<file path="config.mk">
export PLATFORM = asap7
export DESIGN_NAME = image_rom_window_sched
export DESIGN_NICKNAME = d
export VERILOG_FILES = /design/src/rtl/image_rom_window_sched.sv
export SDC_FILE = /design/constraint.sdc
export NUM_CORES = 1
export LEC_CHECK = 0
export BUFFER_PORTS_ARGS = -buffer_cell BUFx2_ASAP7_75t_R
export CORE_ASPECT_RATIO = 1.1
export CORE_MARGIN = 2
export CORE_UTILIZATION = 45
export CORNER = BC
export CTS_BUF_LIST = BUFx16f_ASAP7_75t_R
export CTS_CLUSTER_SIZE = 30
export DETAILED_ROUTE_END_ITERATION = 10
export GPL_TIMING_DRIVEN = 0
export PLACE_DENSITY_LB_ADDON = 0.1
export SETUP_SLACK_MARGIN = 5.0
export SLEW_MARGIN = 20
export SYNTH_ARGS = -nofsm -noshare
export SYNTH_HDL_FRONTEND = slang
export SYNTH_SLANG_ARGS = --single-unit
export TNS_END_PERCENT = 10
</file>
<file path="constraint.sdc">
# times in ps, capacitances in fF
create_clock -name clk -period 433 [get_ports clk]
set_clock_uncertainty 15 [all_clocks]
set_input_delay 86.6 -clock clk [delete_from_list [all_inputs] [get_ports clk]]
set_output_delay 86.6 -clock clk [all_outputs]
set_load 5 [all_outputs]
</file>
<file path="src/rtl/image_rom_window_sched.sv">
// Raster-scans a dual-port image ROM and presents a zero-padded 3x3 window per pixel
// over valid/ready; taps are fetched two per cycle, one on each ROM port.
module image_rom_window_sched #(
    parameter int IMG_W  = 64,
    parameter int IMG_H  = 64,
    parameter int ADDR_W = 12,
    parameter int DATA_W = 13
) (
    input  logic                clk,
    input  logic                rst,
    input  logic                start,
    output logic [ADDR_W-1:0]   rom_addr1,
    output logic [ADDR_W-1:0]   rom_addr2,
    input  logic [DATA_W-1:0]   rom_data1,
    input  logic [DATA_W-1:0]   rom_data2,
    output logic [9*DATA_W-1:0] win_data,
    output logic [5:0]          win_x,
    output logic [5:0]          win_y,
    output logic                win_valid,
    input  logic                win_ready,
    output logic                win_last,
    output logic                busy,
    output logic                done
);

    typedef enum logic [1:0] {IDLE, FETCH, PRESENT, DONE} state_t;

    typedef struct packed {
        logic              ok;
        logic [ADDR_W-1:0] addr;
    } tap_t;

    state_t     state;
    logic [2:0] slot;
    logic       ok1, ok2;
    logic       at_row_end;
    logic [5:0] nx, ny, ld_x, ld_y;
    logic [2:0] ld_slot;
    logic [3:0] cur_t;
    tap_t       p1, p2;

    // Tap t of the window centred on (px,py); out-of-image taps get ok=0 and address 0.
    function automatic tap_t lookup(input logic [5:0] px, input logic [5:0] py,
                                    input logic [3:0] t);
        tap_t r;
        int   tx, ty;
        tx     = int'(px) + int'(t) % 3 - 1;
        ty     = int'(py) + int'(t) / 3 - 1;
        r.ok   = (t < 4'd9) && (tx >= 0) && (tx < IMG_W) && (ty >= 0) && (ty < IMG_H);
        r.addr = r.ok ? ADDR_W'(ty * IMG_W + tx) : '0;
        return r;
    endfunction

    // Addresses for the slot that the next edge will load.
    always_comb begin
        at_row_end = (win_x == 6'(IMG_W - 1));
        nx         = at_row_end ? 6'd0 : win_x + 6'd1;
        ny         = at_row_end ? win_y + 6'd1 : win_y;
        ld_x       = win_x;
        ld_y       = win_y;
        ld_slot    = slot + 3'd1;
        case (state)
            IDLE: begin
                ld_x    = '0;
                ld_y    = '0;
                ld_slot = '0;
            end
            PRESENT: begin
                ld_x    = nx;
                ld_y    = ny;
                ld_slot = '0;
            end
            default: ;
        endcase
        p1    = lookup(ld_x, ld_y, {ld_slot, 1'b0});
        p2    = lookup(ld_x, ld_y, {ld_slot, 1'b1});
        cur_t = {slot, 1'b0};
    end

    always_ff @(posedge clk) begin
        if (rst) begin
            state     <= IDLE;
            slot      <= '0;
            ok1       <= 1'b0;
            ok2       <= 1'b0;
            rom_addr1 <= '0;
            rom_addr2 <= '0;
            // NOTE: the tap storage doubles as the win_data output register, so it is
            // reset along with the control state rather than left uninitialised.
            win_data  <= '0;
            win_x     <= '0;
            win_y     <= '0;
            win_valid <= 1'b0;
            win_last  <= 1'b0;
            busy      <= 1'b0;
            done      <= 1'b0;
        end else begin
            // NOTE: all state here uses <= so every read sees the pre-edge value.
            done <= 1'b0;
            case (state)
                IDLE: begin
                    if (start) begin
                        state     <= FETCH;
                        slot      <= '0;
                        busy      <= 1'b1;
                        rom_addr1 <= p1.addr;
                        rom_addr2 <= p2.addr;
                        ok1       <= p1.ok;
                        ok2       <= p2.ok;
                    end
                end
                FETCH: begin
                    win_data[int'(cur_t)*DATA_W +: DATA_W] <= ok1 ? rom_data1 : '0;
                    if (slot != 3'd4)
                        win_data[int'(cur_t)*DATA_W + DATA_W +: DATA_W] <= ok2 ? rom_data2 : '0;
                    if (slot == 3'd4) begin
                        state     <= PRESENT;
                        win_valid <= 1'b1;
                        win_last  <= at_row_end && (win_y == 6'(IMG_H - 1));
                        rom_addr1 <= '0;
                        rom_addr2 <= '0;
                        ok1       <= 1'b0;
                        ok2       <= 1'b0;
                    end else begin
                        slot      <= ld_slot;
                        rom_addr1 <= p1.addr;
                        rom_addr2 <= p2.addr;
                        ok1       <= p1.ok;
                        ok2       <= p2.ok;
                    end
                end
                PRESENT: begin
                    if (win_ready) begin
                        win_valid <= 1'b0;
                        win_last  <= 1'b0;
                        if (win_last) begin
                            state <= DONE;
                            done  <= 1'b1;
                            win_x <= '0;
                            win_y <= '0;
                        end else begin
                            state     <= FETCH;
                            slot      <= '0;
                            win_x     <= nx;
                            win_y     <= ny;
                            rom_addr1 <= p1.addr;
                            rom_addr2 <= p2.addr;
                            ok1       <= p1.ok;
                            ok2       <= p2.ok;
                        end
                    end
                end
                DONE: begin
                    state <= IDLE;
                    busy  <= 1'b0;
                end
                default: state <= IDLE;
            endcase
        end
    end

endmodule

</file>
; ---- Word-level counts from Yosys, hierarchy flattened
; Cells that the tools add are included.
[classes]
order_cmp = 10
multipliers = 1
div = 4
eq_ne = 12
shifts = 4
muxes = 52
n_addsub = 16
n_reduce_logical = 21
bitwise = 2
[ops]
columns = op, n
row1 = bitwise mux 117 bit, 2
row2 = variable shift 13 x 33 -> 117 bit (first input constant), 2
row3 = variable part select 13 x 33 -> 117 bit, 2
row4 = adder 7 x 32 -> 32 bit, 4
row5 = >= comparator 32 x 1 -> 1 bit (second input constant), 4
row6 = < comparator 32 x 8 -> 1 bit (second input constant), 4
row7 = subtractor 32 x 2 -> 32 bit (second input constant), 4
row8 = 2-to-1 mux 12 bit, 10
row9 = 2-to-1 mux 117 bit, 1
row10 = case mux 12 bit (3 select lines), 2
row11 = divider 5 x 3 -> 32 bit (second input constant), 2
row12 = remainder unit 5 x 3 -> 32 bit (second input constant), 2
row13 = negator 32 -> 33 bit, 1
row14 = negator 9 -> 33 bit, 1
row15 = 2-to-1 mux 13 bit, 2
row16 = adder 12 bit, 2
row17 = 2-to-1 mux 6 bit, 4
row18 = case mux 6 bit (2 select lines), 2
row19 = 2-to-1 mux 3 bit, 5
row20 = 2-to-1 mux 1 bit, 13
row21 = adder 6 x 1 -> 6 bit (second input constant), 2
row22 = equality test 6 bit (second input constant), 2
row23 = inequality test 2 bit (second input constant), 5
row24 = adder 8 x 4 -> 9 bit (second input constant), 1
row25 = 23 further kinds, 43
[word_totals]
input_bits = 30
out_inout_bits = 157
wordCells = 135
reg_bits = 164

; ---- Logic depth before layout (Yosys ltp)
; Gate-level depths: netlist of the first run.
[depth]
word_depth = 15
depth_mapped = 17
ltp_nobuf = 14

; ---- Least setup slack after synthesis of the first run
; No wires, ideal clock.
[synth_path]
path_type = register to register
start = register slot[1]
end = register rom_addr1[10]
path_slack_ps = 44.4
path_stages_with_launch = 18
path_buffers = 3
period_less_slack_ps = 388.6
arrival_time_ps = 359.7
setup_time_ps = 13.9
required_time_ps = 404.1
cell_sequence = DFFHQNx1 BUFx2 XNOR2x2 BUFx2 NAND2x1 AO21x1 XNOR2x2 NOR2x1 FAx1 INVx1 OR4x1 BUFx3 OA21x2 OR4x1 AO21x1 OA211x2 AO21x1 AOI21x1
[synth_between]
elab_chain_cells = 14
elab_cells_between_ends = 25
cone_classes = add/sub (6) / div (2) / order compare (5) / eq/ne (1) / mux (7) / reduce/logical (4)
[synth_rtl]
columns = element, line_no
row1 = start: declaration, 34  ; logic [2:0] slot;
row2 = start signal: assignment, 125  ; slot <= ld_slot;
row3 = adder 3 x 1 -> 3 bit, 61  ; ld_slot = slot + 3'd1;
row4 = 2-to-1 mux 3 bit, 62  ; case (state)
row5 = remainder unit 5 x 3 -> 32 bit, 47  ; tx = int'(px) + int'(t) % 3 - 1;
row6 = adder 7 x 32 -> 32 bit, 47
row7 = subtractor 32 x 2 -> 32 bit, 47
row8 = >= comparator 32 x 1 -> 1 bit, 49  ; r.ok = (t < 4'd9) && (tx >= 0) && (tx < IMG_W) && (ty >= 0) && (ty < IMG_H);
row9 = logical AND 1 bit (4 in series), 49
row10 = 2-to-1 mux 12 bit, 50  ; r.addr = r.ok ? ADDR_W'(ty * IMG_W + tx) : '0;
row11 = 2-to-1 mux 12 bit, 136  ; if (win_last) begin
row12 = 2-to-1 mux 12 bit, 133  ; if (win_ready) begin
row13 = case mux 12 bit (3 select lines) *, 100  ; case (state)
row14 = end signal: assignment, 106  ; rom_addr1 <= p1.addr;
row15 = end signal: assignment, 126  ; rom_addr1 <= p1.addr;
row16 = end signal: assignment, 146  ; rom_addr1 <= p1.addr;
row17 = end: declaration, 12  ; output logic [ADDR_W-1:0] rom_addr1,
; Mark *: on every way between the ends. The rest lies on a longest branch, timed or not. The select of a mux whose other input is x is not followed.
; A chain may end at the register's enable or synchronous reset.

; ---- Worst setup path after layout of the first run
; Same ends and word-level chain as after synthesis.

==> results by group, run 1 <==
Die
  • Core Area: approximately 320 µm²
  • Die width: between 20 and 25 µm
  • Die height: about 23 µm
  • Io pins: ~190
  • FP Rows: 69
  • Initial Util: a little under half
  • Die area: about 500 µm²

Placement
  • Place WS: 15.85 ps
  • Routability cong.: between 0.5 and 0.6
  • Placed inst area: between 150 and 200 µm²
  • Port Buffers: between 150 and 200
  • Post-DP HPWL: between 3000 and 4000 µm
  • Placed Cells: approximately 1500

Timing
  • Fin. Hold Viols: 0
  • Slew @ Worst Pin: ~86 ps
  • Fin worst setup slack: approximately 21 ps
  • Fin crit share: about 95%
  • Max_slew headroom: between 70% and 80%
  • FMAX: 2426 MHz
  • Setup TNS: 0 ps
  • Slew Viols, Final: 0
  • Final hold slack: about 27 ps
  • Min cycle time layout: 412.2 ps
  • RSZ-0062 raised after global routing: no
  • Final setup viols: 0

Cells and area
  • Non-filler instance count after layout: roughly 1600
  • N_diodes: 0
  • Fraction of layout cells with a size suffix above 1: a little under half
  • Final net count: about 1500
  • # fillers: approximately 1800
  • Final Cell Area: 172.7 µm²
  • Core Util, Final: a little over half
  • Area delta synth->final: 17.56%

Synthesis
  • Syn Inst Count: between 1000 and 1500
  • Synth Area per Inst: 0.1210 µm²
  • Post-Syn Area: 146.9 µm²
  • Most area-hungry cell type in the Yosys netlist: DFFHQNx1
  • Netlist cell types: 54
  • Ys Warns: 1
  • Register area share after synthesis: roughly 33%
  • Area contributors post-synth: DFFHQNx1 33%, OA211x2 8.9%, AO21x1 7.9%, AND2x2 5.9%, INVx1 5.3%
  • Net Count, Synth: about 1200
  • Post-synth top area share: between 30% and 40%
  • Asr flop ratio synth: 0%
  • Post-synthesis register bit count: about 160
  • Ys flop type: DFFHQNx1

Power and ir drop
  • Leak Pwr: between 100 and 150 nW
  • VDD IR max: roughly 4.9 mV
  • Pwr per Cell Area: 9122 mW/mm²
  • Total power: between 1.5 and 2 mW

Worst setup path
  • Crit-path cells: BUFx2 -> XNOR2x2 -> BUFx2 -> NAND2x1 -> AO21x2 -> XNOR2x2 -> NOR2x1 -> FAx1 -> INVx1 -> OR4x1 -> BUFx3 -> OA21x2 -> OR4x1 -> AO21x1 -> OA211x2 -> AO21x1 -> AOI21x1
  • Crit path launch type: flop
  • Worst Path Max Fanout: 10
  • CP arrival: around 430 ps
  • Critical Path RT: 452 ps
  • CP max-delay cell: DFFHQNx1
  • CP max stage delay: between 30 and 40 ps
  • WS Path Type: reg2reg
  • Setup crit end kind: flop

Detailed routing
  • DR vias: ~12000
  • Drt pass-1 iters: 4
  • Drt drc: 0
  • DRT antenna net count: 0
  • DR WL/cell: between 2 and 3 µm
  • Final WL: 4366 µm
  • Vias/cell: 7.649
  • Iteration-0 DRC Markers: ~270

Clock network
  • Maximum root-to-sink buffer count: 2
  • Root buffer cell: BUFx16f
  • H-tree depth: 4
  • CTS tree: done
  • CTS clock-pin slew for the worst setup and hold paths: around 11 ps
  • Setup bufs post-CTS: 0
  • Worst-Skew Late Latency: about 49 ps
  • Post-CTS Hold Fix Bufs: 0
  • CTS sink cnt: 164
  • Cts bufs inserted: 17

Outcome
  • Status: completed

GRT
  • Vias in the first global route: between 10000 and 15000
  • Global route overflow: 0
  • Largest net degree at the start of global routing: 17
  • GRT Total Usage: between 10% and 20%
  • First-pass GRT wire length: ~6400 µm

Flow run
  • Max_cap viols: 0

Min path
  • Min-Delay Path Class: reg2reg
==> Yosys cell counts, types with 13 or more instances <==
cell type    n
BUFx2       77
OR4x1       16
OA211x2    112
NAND2x1     54
NOR2x1      30
OA21x2      50
AO21x1     133
OAI22x1     26
XNOR2x2     25
DFFHQNx1   164
AO32x1      17
AND3x1      31
OR3x1       15
AND2x2      99
INVx1      178
OR2x2       29
AOI21x1     13
==> per-layer routing <==
layer  share of wire [%]  wire [µm]  track usage [%]  vias to the layer above
M1                     -          -                -                     4578
M2                    36       1568            21.20                     6578
M3                    52       2278            23.20                      701
M4                   7.8        342            2.780                      145
M5                   4.1        177            2.999                        0
M6                     0          0                0                        0
M7                     0          0                0                        -
==> power by group <==
part | switching [mW] | total (mW) | internal [mW]
Combinational | 0.156 | 0.277 | 0.121
Clock | 0.294 | 0.699 | 0.405
Sequential | 0.00514 | 0.600 | 0.595
Total | 0.456 | 1.58 | 1.12
==> path summary, 6_finish.rpt <==
check	startpoint	to	slack [ps]	cells after the start
worst max-delay path	slot[1]	rom_addr1[10]	21	17
worst min-delay path	win_data[113]	win_data[113]	27	1
worst max register to register	slot[1]	rom_addr1[10]	21	17
worst min register to register	win_data[113]	win_data[113]	27	1
==> cell families after synthesis <==
family	synth area share (%)
AND/OR/NAND/NOR	20.36
AO/OA/AOI/OAI	31.20
buffers and inverters	11.36
XOR/XNOR	3.711
adder cells (fa/ha/maj)	0.8236
flip-flops	32.55
==> registers in the layout (all words and copies together), names as in the netlist <==
signal	flops
win_valid	1
ok1	1
win_x	6
state	2
rom_addr2	12
win_data	117
slot	3
win_last	1
ok2	1
win_y	6
done	1
rom_addr1	12
busy	1
==> cells in the final DEF, fill, tap and decap left out, types with 12 or more instances in the layout <==
master,count
NOR2x1,30
OA211x2,112
OR2x2,29
XNOR2x2,25
BUFx2,262
AND3x1,31
OR3x1,15
BUFx6f,12
NAND2x1,53
AO32x1,17
OR4x1,16
OA21x2,50
BUFx16f,18
AO21x1,132
OAI22x1,26
AO22x1,12
AOI21x1,13
DFFHQNx1,164
INVx1,179
AND2x2,99
==> worst max-delay path, delay by kind of cell (launching register included) <==
| family | cells | cell delay, ps |
|---|---|---|
| AND/OR/NAND/NOR | 4 | 74 |
| AO/OA/AOI/OAI | 6 | 106 |
| XOR/XNOR | 2 | 57 |
| flip-flops | 1 | 35 |
| buffers and inverters | 4 | 85 |
| adder cells (fa/ha/maj) | 1 | 22 |
==> cell type report <==
cell class | instances | area [µm²] | area share (%)
inverters | 181 | 8.019 | 4.642
flip-flops and latches | 164 | 47.82 | 27.68
multi-input cells | 769 | 82.49 | 47.75
repair buffers | 185 | 13.49 | 7.807
clock buffers | 18 | 5.774 | 3.342
well taps | 138 | 4.024 | 2.330
clock inverters | 14 | 2.449 | 1.418
plain buffers | 100 | 8.675 | 5.022
==> timing repair <==
action	in CTS	in global routing
endpoints found under the setup margin	0	3
endpoints found under the hold margin	0	0
resized for setup	0	2
Note: power is estimated with default switching activity, not from simulation.
==> run 2: changes to the inputs <==
--- a/config.mk
+++ b/config.mk
@@ -8,7 +8,7 @@
 export BUFFER_PORTS_ARGS = -buffer_cell BUFx2_ASAP7_75t_R
 export CORE_ASPECT_RATIO = 1.1
 export CORE_MARGIN = 2
-export CORE_UTILIZATION = 45
+export CORE_UTILIZATION = 58
 export CORNER = BC
 export CTS_BUF_LIST = BUFx16f_ASAP7_75t_R
 export CTS_CLUSTER_SIZE = 30
==> run 2 against run 1 <==
Die area shrank 19%. Sequential power is essentially flat. First-iteration DRC count grew 22%. Via count grew 0.33%. Clock power shrank 5.7%. Combinational power is essentially flat. Critical path depth is the same. Worst hold slack lost 1.2 ps. Global-route usage grew 1.5 points. Clock-buffer cell count is the same. Final area shrank 1.1%. Sequential share of layout area grew 0.30 points. Critical endpoint unchanged.
==> results by group, run 2 (synthesized netlist as in run 1, its figures left out) <==
Clock network
  • Cts bufs inserted: 17
  • Setup bufs post-CTS: 0
  • H-tree depth: 4
  • Worst-Skew Late Latency: slightly below 50 ps
  • Maximum root-to-sink buffer count: 2
  • CTS tree: done
  • CTS clock-pin slew for the worst setup and hold paths: between 10 and 15 ps
  • CTS sink cnt: around 160
  • Root buffer cell: BUFx16f

Detailed routing
  • Drt pass-1 iters: 4
  • DR vias: about 12000
  • DRT antenna net count: 0
  • Final WL: around 4000 µm
  • Drt drc: 0
  • DR WL/cell: about 2.6 µm
  • Iteration-0 DRC Markers: ~330
  • Vias/cell: 7.754

Timing
  • Fin crit share: around 96%
  • Max_slew headroom: 73.35%
  • Fin. Hold Viols: 0
  • Final setup viols: 0
  • Slew Viols, Final: 0
  • Slew @ Worst Pin: 85.27 ps
  • Min cycle time layout: 413.8 ps
  • Setup TNS: 0 ps
  • RSZ-0062 raised after global routing: no
  • FMAX: 2417 MHz

Die
  • Core Area: ~250 µm²
  • Die height: just over 20 µm
  • Die width: 19.18 µm
  • FP Rows: slightly above 60
  • Io pins: about 190
  • Initial Util: 59.00%
  • Die area: just under 400 µm²

Cells and area
  • Commonest non-fill, non-tap cell in the layout: BUFx2
  • Final net count: about 1500
  • # fillers: 1400
  • Area delta synth->final: 16.30%
  • Fraction of layout cells with a size suffix above 1: a little under half
  • Register area: about 48 µm²
  • Top reg by flops: win_data
  • Largest register FFs: 117
  • Top flop regs: win_data x117, rom_addr1 x12, rom_addr2 x12
  • Area of the multi-input gates: 82.49 µm²
  • N_diodes: 0
  • Core Util, Final: 68.62%
  • Commonest non-fill, non-tap cells in the layout: 262 x BUFx2, 180 x INVx1, 164 x DFFHQNx1, 132 x AO21x1, 112 x OA211x2

Worst setup path
  • CP arrival: 432 ps
  • WP buf/inv: 4
  • CP max-delay cell: DFFHQNx1
  • Worst R2R Setup Slack: ~19 ps
  • Worst Path Max Fanout: 10
  • Crit path launch type: flop
  • Setup crit end kind: flop
  • Critical Path RT: approximately 450 ps
  • WS Path Type: reg2reg
  • Crit-path cells: BUFx2 -> XNOR2x2 -> BUFx2 -> NAND2x1 -> AO21x2 -> XNOR2x2 -> NOR2x1 -> FAx1 -> INVx1 -> OR4x1 -> BUFx3 -> OA21x2 -> OR4x1 -> AO21x1 -> OA211x2 -> AO21x1 -> AOI21x1
  • Delay-heaviest family, CP: compound AO/OA/AOI/OAI gates
  • CP max stage delay: between 30 and 40 ps

Power and ir drop
  • Total power: roughly 1.5 mW
  • Pwr per Cell Area: approximately 9000 mW/mm²
  • Leak Pwr: 126.1 nW
  • VDD IR max: 5.129 mV

Placement
  • Post-DP HPWL: about 3200 µm
  • Routability cong.: approximately 0.62
  • Port Buffers: ~190

GRT
  • GRT Total Usage: 11.89%
  • Global route overflow: 0
  • Largest net degree at the start of global routing: 17
  • Vias in the first global route: between 10000 and 15000
  • First-pass GRT wire length: 6001 µm

Outcome
  • Status: completed

Flow run
  • Max_cap viols: 0

Min path
  • Min-Delay Path Class: reg2reg
[run 2: worst reg2reg max path, stage delays in order (launching register included)]
cell and delay [ps]:
DFFHQNx1 35, BUFx2 22, XNOR2x2 32, BUFx2 24
NAND2x1 12, AO21x2 23, XNOR2x2 28, NOR2x1 12
FAx1 22, INVx1 19, OR4x1 27, BUFx3 19
OA21x2 20, OR4x1 26, AO21x1 15, OA211x2 25
AO21x1 17, AOI21x1 9
[run 2: final cells by class]
class / count / share of cell area, %
Sequential cell: 164 / 27.98
Inverter: 181 / 4.692
Clock inverter: 14 / 0.6228
Tap cell: 122 / 2.082
Timing Repair Buffer: 185 / 7.892
Multi-Input combinational cell: 769 / 48.27
Buffer: 100 / 5.076
Clock buffer: 18 / 3.379
[run 2: where the power goes]
group	internal, mW	switching, mW	leakage, nW
clock	0.395	0.264	6.60
combinational	0.121	0.155	92.5
sequential	0.596	0.00521	27.0
[run 2: stage by stage]
| stage | instance area [µm²] | worst slack [ps] | hold slack [ps] | std cells |
|---|---|---|---|---|
| after global placement | 164.0 | 18.06 | 25.67 | 1521 |
| final | 170.9 | 19.23 | 25.70 | 1553 |
| after CTS | 170.8 | 11.90 | 26.02 | 1553 |
| after floorplan | 146.9 | 44.36 | 24.04 | 1214 |
| after global routing | 170.9 | 8.311 | 28.92 | 1553 |
| after detailed placement | 164.0 | 16.41 | 25.37 | 1521 |
[run 2: metal layers]
| metal | wire length, µm | track usage [%] | up-vias |
|---|---|---|---|
| M1 | - | - | 4577 |
| M2 | 1310 | 23.99 | 6472 |
| M3 | 2106 | 26.36 | 813 |
| M4 | 376 | 2.821 | 178 |
| M5 | 209 | 4.214 | 2 |
| M6 | 0 | 0 | 0 |
| M7 | 0 | 0 | - |
[run 2: final timing paths]
path,from,to,depth (start not counted)
min,win_data[113],win_data[113],1
max reg2reg,slot[1],rom_addr1[10],17
min reg2reg,win_data[113],win_data[113],1
max,slot[1],rom_addr1[10],17
[run 2: repair_timing]
item                                   CTS  global route
setup endpoints to repair                0             3
gates resized for setup                  0             2
hold buffers                             0             0
endpoints found under the hold margin    0             0
==> run 3: changes to the inputs <==
--- a/config.mk
+++ b/config.mk
@@ -6,7 +6,7 @@
 export NUM_CORES = 1
 export LEC_CHECK = 0
 export BUFFER_PORTS_ARGS = -buffer_cell BUFx2_ASAP7_75t_R
-export CORE_ASPECT_RATIO = 1.1
+export CORE_ASPECT_RATIO = 0.6
 export CORE_MARGIN = 2
 export CORE_UTILIZATION = 58
 export CORNER = BC
==> run 3 against run 2 <==
Wire length is 6.5% higher. First-iteration DRC count is 14% higher. Final area hardly changed. Setup slack worse by 2.2 ps. Global-route usage is 0.66 points higher. Worst hold slack better by 0.91 ps. Non-clock buffer count is 2 higher. Via count is 3.3% higher. Critical path depth stayed put. Clock power is 3% higher. Sequential share of layout area hardly changed.
==> results by group, run 3 (synthesized netlist as in run 1, its figures left out) <==
Timing
  • Setup TNS: 0 ps
  • RSZ-0062 raised after global routing: no
  • Final hold slack: 26.62 ps
  • Fin. Hold Viols: 0
  • Fin crit share: a little under 100%
  • Final setup viols: 0
  • Max_slew headroom: a little under three quarters
  • Min cycle time layout: approximately 420 ps
  • FMAX: about 2400 MHz
  • Slew Viols, Final: 0
  • Slew @ Worst Pin: 92.29 ps

GRT
  • GRT Total Usage: about an eighth
  • Vias in the first global route: 10635
  • First-pass GRT wire length: 6291 µm
  • Largest net degree at the start of global routing: 17
  • Global route overflow: 0

Worst setup path
  • CP max-delay cell: DFFHQNx1
  • Crit-path cells: BUFx2 -> XNOR2x2 -> BUFx2 -> NAND2x1 -> AO21x1 -> XNOR2x2 -> NOR2x1 -> FAx1 -> INVx1 -> OR4x1 -> BUFx3 -> OA21x2 -> OR4x1 -> AO21x1 -> OA211x2 -> AO21x1 -> AOI21x1
  • Setup crit end kind: flop
  • Most frequent CP cell: AO21x1
  • CP arrival: roughly 430 ps
  • Worst R2R Setup Slack: around 17 ps
  • CP max stage delay: around 36 ps
  • Critical Path RT: between 400 and 500 ps
  • WS Path Type: reg2reg
  • Worst Path Max Fanout: 10
  • Crit path launch type: flop

Power and ir drop
  • Combinational power share: around 18%
  • Total power: 1.557 mW
  • Leak Pwr: between 100 and 150 nW
  • VDD IR max: around 4.8 mV
  • Pwr per Cell Area: 9107 mW/mm²
  • Clock power share: between 40% and 50%
  • Sw frac: 28.24%
  • Seq pwr share: between 30% and 40%
  • Switching power: 439.5 µW
  • Internal power: 1.117 mW

Min path
  • Min-Delay Path Class: reg2reg

Cells and area
  • Commonest non-fill, non-tap cell in the layout: BUFx2
  • Area delta synth->final: 16.32%
  • Fraction of layout cells with a size suffix above 1: between 40% and 50%
  • # fillers: approximately 1400
  • Final Cell Area: 170.9 µm²
  • Commonest non-fill, non-tap cells in the layout: 262 x BUFx2, 180 x INVx1, 164 x DFFHQNx1, 133 x AO21x1, 112 x OA211x2
  • Final net count: ~1500
  • N_diodes: 0
  • Top reg by flops: win_data
  • Non-filler instance count after layout: ~1500
  • Largest register FFs: 117
  • Top flop regs: win_data x117, rom_addr1 x12, rom_addr2 x12

Detailed routing
  • Final WL: between 4000 and 5000 µm
  • Vias/cell: around 8
  • DRT antenna net count: 0
  • Drt pass-1 iters: 4
  • Iteration-0 DRC Markers: roughly 380
  • DR WL/cell: about 2.8 µm
  • Drt drc: 0
  • DR vias: roughly 12000

Outcome
  • Status: completed

Placement
  • Placed Cells: 1489
  • Post-DP HPWL: around 3400 µm
  • Routability cong.: between 0.6 and 0.7
  • Placed inst area: 163.0 µm²
  • Port Buffers: approximately 190

Die
  • Initial Util: 59.09%
  • Die area: about 400 µm²
  • Io pins: roughly 190
  • Die width: between 20 and 25 µm
  • Die height: between 15 and 20 µm
  • FP Rows: 45
  • Core Area: around 250 µm²

Clock network
  • Cts bufs inserted: 17
  • CTS tree: done
  • CTS clock-pin slew for the worst setup and hold paths: 11 ps
  • Worst-Skew Late Latency: roughly 51 ps
  • Maximum root-to-sink buffer count: 2
  • Root buffer cell: BUFx16f
  • H-tree depth: 4
  • Post-CTS Hold Fix Bufs: 0
  • CTS sink cnt: ~160

Flow run
  • Max_cap viols: 0
run 3: changes by cell type in the layout (fill, tap and decap cells not counted), sizes merged:
cell,previous run,this run
INV,195,192
CKINVDC,0,3
BUF,303,305
run 3: worst max-delay path, delay by kind of cell, from the launching register on:
family	cells	cell delay, ps
compound gates	6	109
buf+inv	4	83
simple gates	4	74
xor+xnor	2	59
flops	1	36
fa+ha+maj	1	23
run 3: layout make-up:
type	count	area (µm²)	area share, %
Tap cell	90	2.624	1.535
Clock inverter	14	1.866	1.092
Inverter	181	8.019	4.692
Timing Repair Buffer	187	13.66	7.993
Sequential cell	164	47.82	27.98
Clock buffer	18	5.774	3.378
Multi-Input combinational cell	769	82.48	48.26
Buffer	100	8.675	5.076
run 3: worst paths after layout:
check / start / end / cells after the start
worst max-delay path: slot[1] / rom_addr1[10] / 17
worst min-delay path: win_data[100] / win_data[100] / 1
worst max register to register: slot[1] / rom_addr1[10] / 17
worst min register to register: win_data[100] / win_data[100] / 1
run 3: power groups by stage:
stage | combinational [mW] | clock [mW] | sequential, mW
floorplan | 0.223 | 0 | 0.617
global placement | 0.273 | 0 | 0.617
detailed placement | 0.275 | 0 | 0.618
CTS | 0.275 | 0.677 | 0.601
global route | 0.289 | 0.696 | 0.601
finish | 0.279 | 0.677 | 0.601
run 3: layer usage:
metal	vias up	part of all wire, %	wire length [µm]	track usage (%)
M5	2	3.6	153	3.087
M3	1216	37	1592	19.09
M1	4582	-	-	-
M6	0	0	0	0
M7	-	0	0	0
M2	6508	39	1683	32.78
M4	135	20	833	7.000
run 3: stage by stage:
| step | util (%) | setup WS, ps |
|---|---|---|
| floorplan | - | 44.36 |
| global placement | 65.57 | 20.93 |
| detailed placement | 65.57 | 18.87 |
| CTS | 68.64 | 14.23 |
| global route | 68.74 | 4.816 |
| finish | 68.74 | 17.01 |
run 3: what timing repair did:
item,in CTS,in global routing
setup buffers,0,2
setup endpoints to repair,0,3
hold endpoints to repair,0,0
gates resized for setup,0,1
